**config.mk**
```make
export PLATFORM = asap7
export DESIGN_NAME = bypass_data_path
export DESIGN_NICKNAME = d
export VERILOG_FILES = /design/src/rtl/bypass_pkg.sv /design/src/rtl/bypass_sel3.sv /design/src/rtl/bypass_data_path.sv
export SDC_FILE = /design/constraint.sdc
export NUM_CORES = 1
export LEC_CHECK = 0
export BUFFER_PORTS_ARGS = -buffer_cell BUFx2_ASAP7_75t_R
export CAP_MARGIN = 20
export CORE_MARGIN = 1
export CORE_UTILIZATION = 36
export CORNER = BC
export DETAILED_ROUTE_END_ITERATION = 7
export PLACE_DENSITY = 0.56
export REMOVE_ABC_BUFFERS = 1
export SKIP_CTS_REPAIR_TIMING = 1
export SLEW_MARGIN = 30
export SYNTH_ARGS = -nofsm -noshare
export SYNTH_HDL_FRONTEND = slang
export SYNTH_SLANG_ARGS = --single-unit
```
**constraint.sdc**
```tcl
# times in ps, capacitances in fF
create_clock -name CLK -period 330 [get_ports CLK]
set_input_delay 82.5 -clock CLK [delete_from_list [all_inputs] [get_ports CLK]]
set_output_delay 82.5 -clock CLK [all_outputs]
set_load 2 [all_outputs]
```
**src/rtl/bypass_pkg.sv**
```systemverilog
// Shared types and constants for the operand bypass network.
// Distance constants index the forwarding-control bits (1, 2, 3 instructions back).
package bypass_pkg;

    localparam int DATA_W = 32;
    localparam int CTL_W  = 3;
    localparam int N_OPS  = 5;

    localparam int DIST1 = 0;
    localparam int DIST2 = 1;
    localparam int DIST3 = 2;

    localparam int OP_ALU_A = 0;
    localparam int OP_ALU_B = 1;
    localparam int OP_MEMW  = 2;
    localparam int OP_CMP_A = 3;
    localparam int OP_CMP_B = 4;

    typedef enum logic [0:0] {
        RUN   = 1'b0,
        STALL = 1'b1
    } state_t;

    // After a one-cycle bubble every producer is one step older, so the select moves up one bit.
    function automatic logic [CTL_W-1:0] shift_older(input logic [CTL_W-1:0] ctl);
        logic [CTL_W-1:0] res;
        res = ctl << 2'd1;
        return res;
    endfunction

endpackage

```
**src/rtl/bypass_sel3.sv**
```systemverilog
// Priority select of one operand: nearest producer wins, register file is the fallback.
module bypass_sel3
    import bypass_pkg::*;
(
    input  logic [CTL_W-1:0]  ctl,
    input  logic [DATA_W-1:0] exe_val,
    input  logic [DATA_W-1:0] mem_val,
    input  logic [DATA_W-1:0] wb_val,
    input  logic [DATA_W-1:0] reg_val,
    output logic [DATA_W-1:0] sel_val
);

    // Fixed-priority source selection
    always_comb begin
        sel_val = reg_val;
        if (ctl[DIST1]) begin
            sel_val = exe_val;
        end else if (ctl[DIST2]) begin
            sel_val = mem_val;
        end else if (ctl[DIST3]) begin
            sel_val = wb_val;
        end else begin
            sel_val = reg_val;
        end
    end

endmodule

```
**src/rtl/bypass_data_path.sv**
```systemverilog
// Registered operand forwarding with a one-cycle load-use bubble (RUN/STALL FSM).
// Optional macro FWD_CMP_EN enables forwarding and load-use detection on compare operands.
module bypass_data_path
    import bypass_pkg::*;
(
    input  logic              CLK,
    input  logic              RESET,
    input  logic [CTL_W-1:0]  Fwd2ALU_opA_ctl,
    input  logic [CTL_W-1:0]  Fwd2ALU_opB_ctl,
    input  logic [CTL_W-1:0]  Fwd2ALU_MemWrite_ctl,
    input  logic [CTL_W-1:0]  Fwd2Cmp_opA_ctl,
    input  logic [CTL_W-1:0]  Fwd2Cmp_opB_ctl,
    input  logic [DATA_W-1:0] RegA_in,
    input  logic [DATA_W-1:0] RegB_in,
    input  logic [DATA_W-1:0] ExeResult,
    input  logic              ExeIsLoad,
    input  logic [DATA_W-1:0] MemResult,
    input  logic [DATA_W-1:0] WbResult,
    input  logic              Advance,
    output logic [DATA_W-1:0] ALU_opA,
    output logic [DATA_W-1:0] ALU_opB,
    output logic [DATA_W-1:0] MemWriteData,
    output logic [DATA_W-1:0] Cmp_opA,
    output logic [DATA_W-1:0] Cmp_opB,
    output logic              Stall
);

    state_t             state_r;
    logic [CTL_W-1:0]   live_ctl_s  [N_OPS];
    logic [CTL_W-1:0]   latch_ctl_r [N_OPS];
    logic [CTL_W-1:0]   use_ctl_s   [N_OPS];
    logic [DATA_W-1:0]  reg_src_s   [N_OPS];
    logic [DATA_W-1:0]  sel_s       [N_OPS];
    logic               hit_s;

    assign live_ctl_s[OP_ALU_A] = Fwd2ALU_opA_ctl;
    assign live_ctl_s[OP_ALU_B] = Fwd2ALU_opB_ctl;
    assign live_ctl_s[OP_MEMW]  = Fwd2ALU_MemWrite_ctl;

`ifdef FWD_CMP_EN
    assign live_ctl_s[OP_CMP_A] = Fwd2Cmp_opA_ctl;
    assign live_ctl_s[OP_CMP_B] = Fwd2Cmp_opB_ctl;
`else
    // Compare operands come straight from the register file in this build.
    logic unused_cmp_ctl_s;
    assign unused_cmp_ctl_s     = ^{Fwd2Cmp_opA_ctl, Fwd2Cmp_opB_ctl};
    assign live_ctl_s[OP_CMP_A] = 3'b000;
    assign live_ctl_s[OP_CMP_B] = 3'b000;
`endif

    assign reg_src_s[OP_ALU_A] = RegA_in;
    assign reg_src_s[OP_ALU_B] = RegB_in;
    assign reg_src_s[OP_MEMW]  = RegB_in;
    assign reg_src_s[OP_CMP_A] = RegA_in;
    assign reg_src_s[OP_CMP_B] = RegB_in;

    // Load-use hazard: any operand wants the 1-back result while it is still a pending load
    always_comb begin
        hit_s = 1'b0;
        for (int i = 0; i < N_OPS; i++) begin
            hit_s = hit_s | live_ctl_s[i][DIST1];
        end
        hit_s = hit_s & ExeIsLoad;
    end

    // Select source: live controls in RUN, aged latched controls while completing a bubble
    always_comb begin
        for (int i = 0; i < N_OPS; i++) begin
            if (state_r == STALL) begin
                use_ctl_s[i] = shift_older(latch_ctl_r[i]);
            end else begin
                use_ctl_s[i] = live_ctl_s[i];
            end
        end
    end

    for (genvar g = 0; g < N_OPS; g++) begin : g_sel
        bypass_sel3 u_sel (
            .ctl     (use_ctl_s[g]),
            .exe_val (ExeResult),
            .mem_val (MemResult),
            .wb_val  (WbResult),
            .reg_val (reg_src_s[g]),
            .sel_val (sel_s[g])
        );
    end

    // FSM, latched controls and registered operand outputs
    always_ff @(posedge CLK or negedge RESET) begin
        if (!RESET) begin
            state_r      <= RUN;
            Stall        <= 1'b0;
            ALU_opA      <= 32'h0000_0000;
            ALU_opB      <= 32'h0000_0000;
            MemWriteData <= 32'h0000_0000;
            Cmp_opA      <= 32'h0000_0000;
            Cmp_opB      <= 32'h0000_0000;
            for (int i = 0; i < N_OPS; i++) begin
                latch_ctl_r[i] <= 3'b000;
            end
        end else if (Advance) begin
            case (state_r)
                RUN: begin
                    if (hit_s) begin
                        state_r <= STALL;
                        Stall   <= 1'b1;
                        for (int i = 0; i < N_OPS; i++) begin
                            latch_ctl_r[i] <= live_ctl_s[i];
                        end
                    end else begin
                        Stall        <= 1'b0;
                        ALU_opA      <= sel_s[OP_ALU_A];
                        ALU_opB      <= sel_s[OP_ALU_B];
                        MemWriteData <= sel_s[OP_MEMW];
                        Cmp_opA      <= sel_s[OP_CMP_A];
                        Cmp_opB      <= sel_s[OP_CMP_B];
                    end
                end
                STALL: begin
                    state_r      <= RUN;
                    Stall        <= 1'b0;
                    ALU_opA      <= sel_s[OP_ALU_A];
                    ALU_opB      <= sel_s[OP_ALU_B];
                    MemWriteData <= sel_s[OP_MEMW];
                    Cmp_opA      <= sel_s[OP_CMP_A];
                    Cmp_opB      <= sel_s[OP_CMP_B];
                end
                default: begin
                    state_r <= RUN;
                    Stall   <= 1'b0;
                end
            endcase
        end else begin
            state_r <= state_r;
        end
    end

endmodule

```
**Word level (Yosys, flattened, before mapping)**

Cells that the tools add are included.

- Reductions and logical operators: 2
- Multiplexer cells: 24
- Equal/unequal tests: 1
- Bitwise operators: 4

Operators by type and width:

| kind | number |
|---|---|
| two-way mux 32 bit | 14 |
| case mux 32 bit (2 select lines) | 5 |
| two-way mux 3 bit | 3 |
| AND reduction 3 bit | 1 |
| inequality test 2 bit (second input constant) | 1 |
| bitwise OR 1 bit | 2 |
| case mux 1 bit (2 select lines) | 1 |
| AND reduction 2 bit | 1 |
| AND 1 bit | 1 |
| two-way mux 1 bit | 1 |
| inverter 1 bit | 1 |

- Register bits: 167
- Bits of input ports: 179
- Output and inout port bits: 161

**Longest topological paths before layout**

- Depth in word-level cells: 6
- Gate-level depth with buffers: 6

**Cells and area by module**

A second synthesis with hierarchy kept.

- Cells, all modules: 1822
- Area, all modules: 209.558 sq um

By module, submodules not included:

| module | cells each | area each (sq um) | instances |
|---|---|---|---|
| bypass_data_path | 762 | 112.747 | 1 |
| bypass_sel3 | 212 | 19.362 | 5 |

**Worst setup path before layout**

Ideal clock, no wire load.

- Path kind: input to register
- Start: in Fwd2ALU_MemWrite_ctl[0]
- End: reg ALU_opA[0]
- Stages on the path: 6
- Arrival time: 209.6 ps
- Required time: 315.1 ps
- Buffers on the path: 2
- Path slack: 105.5 ps
- Path through: OR3x2 -> AO21x2 -> BUFx3 -> BUFx6f -> NAND2x1 -> AND4x1

- Word-level cells in the longest chain between the ends: 4

Ends and longest elaborated chain:

| item | line | RTL |
|---|---|---|
| start: declaration | bypass_data_path.sv:10 | `input logic [CTL_W-1:0] Fwd2ALU_MemWrite_ctl,` |
| bitwise OR 1 bit | bypass_data_path.sv:61 | `hit_s = hit_s \| live_ctl_s[i][DIST1];` |
| AND 1 bit | bypass_data_path.sv:63 | `hit_s = hit_s & ExeIsLoad;` |
| inequality test 2 bit (no line) | n/a |  |
| AND reduction 2 bit (no line) | n/a |  |
| end signal: assignment | bypass_data_path.sv:112 | `ALU_opA <= sel_s[OP_ALU_A];` |
| end signal: assignment | bypass_data_path.sv:122 | `ALU_opA <= sel_s[OP_ALU_A];` |
| end: declaration | bypass_data_path.sv:20 | `output logic [DATA_W-1:0] ALU_opA,` |

No other way between the ends.
A chain may end at the register's enable or synchronous reset.

==> impl_results.md <==
- Asr flop ratio synth: 100%
- VDD IR max: 0.00562 V
- Synth warnings: 1
- Post-route ant nets: 0
- LEAKAGE: 110 nW
- Comb power frac: 41.6%
- Worst-path fanout max: 24
- Clock skew: 4.20 ps
- Total track usage: 13.1%
- Commonest non-fill, non-tap cell in the layout: BUFx2
- Min-Delay Path Class: input port to async pin
- Clk slew on worst S/H paths: 13 ps
- H-tree Lvls: 4
- Power Total: 2.87 mW
- Most frequent cells in the layout: BUFx2, OR4x1, DFFASRHQNx1, TIEHIx1, INVx1
- Largest net degree at the start of global routing: 53
- Die Wd: 23.2 um
- CTS buffer count: 17
- Mean post-synth cell area: 0.123 um2
- First-pass GRT wire length: 8470 um
- Final Cycle Share: 82.7%
- Critical Path End Type: output pin
- Share of post-route cells with drive strength above 1: 33.8%
- Clock share of power: 23.3%
- Vias in the first global route: 13821
- DR DRC count: 0
- Internal Power: 1.79 mW
- Initial Util: 36.3%
- Skew-Pair Late Insertion Delay: 67 ps
- Required time of the critical path: 248 ps
- Peak Freq: 3.66 GHz
- Sw Ratio: 37.6%
- Clock Sinks: 167
- Worst-case clock buffer depth: 2
- Sequential power share: 35.1%
- CORE AREA: 445 um2
- Register bit total from synthesis: 167
- Seq/Total Area, Yosys: 39.2%
- Fin Hold WS: 27.8 ps
- # setup viols final: 0
- Fillers: 2403
- Final Instance Area: 196 um2
- Remaining Overflow, GRT: 0
- RSZ-0062 raised after global routing: no
- Hold Vio Cnt, Final: 0
- Dominant synthesized flop cell: DFFASRHQNx1
- Final WL: 5960 um
- Worst R2R Path Depth: 5
- Worst setup SP type: register
- Gp weighted congestion: 0.570
- CTS tree: done
- DR WL/cell: 3.12 um
- Fin crit period: 273 ps
- Die area: 537 um2
- Vias per std cell: 8.12
- # IOs: 340
- Row cnt: 78
- Post-DP HPWL: 3740 um
- Final Core Density: 44.1%
- Fin nets: 1920
- Root Buffer: BUFx4
- Worst Path Arrival: 191 ps
- Final Max Tran Viols: 0
- Pwr per Cell Area: 14700 mW/mm2
- Post-Syn Area: 161 um2
- Sw Pwr: 1.08 mW
- Area Growth Syn to Fin: 21.4%
- Post-Synthesis Cells: 1311
- Via count: 15514
- Initial DRC Count: 333
- Die extent in y: 23.2 um
- Post-synth cell types: 22
- Slew @ Worst Pin: 138 ps
- Antenna Cells: 0
- DR pass1 iterations: 7
- Max-cap violation count: 0
- CP Class: register to output pin
- IO Port Bufs: 333
- Slew Limit Headroom: 56.9%
- Dpl cell area: 191 um2
- Status: finished clean
==> through the flow <==
stage / setup TNS (ps) / std cells / worst slack [ps]
2_1_floorplan: -38352 / 1347 / -251
3_3_place_gp: 0 / 1878 / 47.7
3_5_place_dp: 0 / 1878 / 47.2
4_1_cts: 0 / 1910 / 52.2
5_1_grt: 0 / 1910 / 45.3
6_report: 0 / 1910 / 57.0
==> flip-flops by register name, summed over array words and instances (netlist names) <==
register and count:
Cmp_opA 32, state_r 1, Cmp_opB 32, ALU_opB 32, ALU_opA 32, latch_ctl_r 6
MemWriteData 32
==> metal layers <==
metal | GRT usage, % | up-vias | wire length [um]
M7 | 0 | - | 0
M6 | 0.0580 | 0 | 2
M5 | 4.07 | 4 | 252
M4 | 6.23 | 266 | 821
M3 | 25.2 | 1435 | 2750
M2 | 29.1 | 8514 | 2130
M1 | - | 5295 | -
==> final timing paths <==
kind                                         start                to  slack, ps
hold / removal                               RESET       Cmp_opB[25]         28
setup reg to reg                           state_r        ALU_opA[1]         70
min in group CLK           Fwd2ALU_MemWrite_ctl[1]    latch_ctl_r[7]         30
setup / recovery                           state_r             Stall         57
hold reg to reg                        Cmp_opB[23]       Cmp_opB[23]         48
max in group asynchronous                    RESET  MemWriteData[31]        224
==> synth_stat cells (18+ instances only) <==
cell         instances  area [um2]
OA21x2              97        9.90
BUFx3               18        1.57
AND2x2              74        6.47
AO21x1              73        6.39
AND4x1              93        9.49
OR3x1               93        8.14
AND3x1              97        8.49
DFFASRHQNx1        167        63.3
OR4x1              189        19.3
NAND2x1            105        9.19
INVx1              162        7.09
BUFx2              101        7.36
==> critical path: stages (launching register included) <==
cell and delay [ps]:
DFFASRHQNx1 63, BUFx6f 28, INVx1 13, BUFx2 17
==> final cells by class <==
type	instances	area, um2	share of cell area (%)
Tie cell	167	7.30	3.73
Timing Repair Buffer	375	28.4	14.5
Inverter	162	7.09	3.62
Tap cell	156	4.55	2.32
Sequential cell	167	63.3	32.3
Clock buffer	25	4.26	2.17
Clock inverter	7	0.539	0.275
Multi-Input combinational cell	851	80.5	41.1
==> power groups by stage <==
stage               sequential (mW)  clock (mW)  combinational [mW]
floorplan                      1.01           0               0.797
global placement               1.02           0                1.18
detailed placement             1.02           0                1.19
CTS                            1.01       0.678                1.19
global route                   1.02       0.703                1.24
finish                         1.01       0.668                1.20
==> kinds of logic after synthesis <==
group	after synthesis	share of synthesized area, %
buffers and inverters	292	10.9
AOI/OAI and AO/OA	181	11.0
DFF	167	39.2
and+or+nand+nor	670	38.9
other	1	0.0271
No activity file was read; power rests on OpenSTA's default activity.
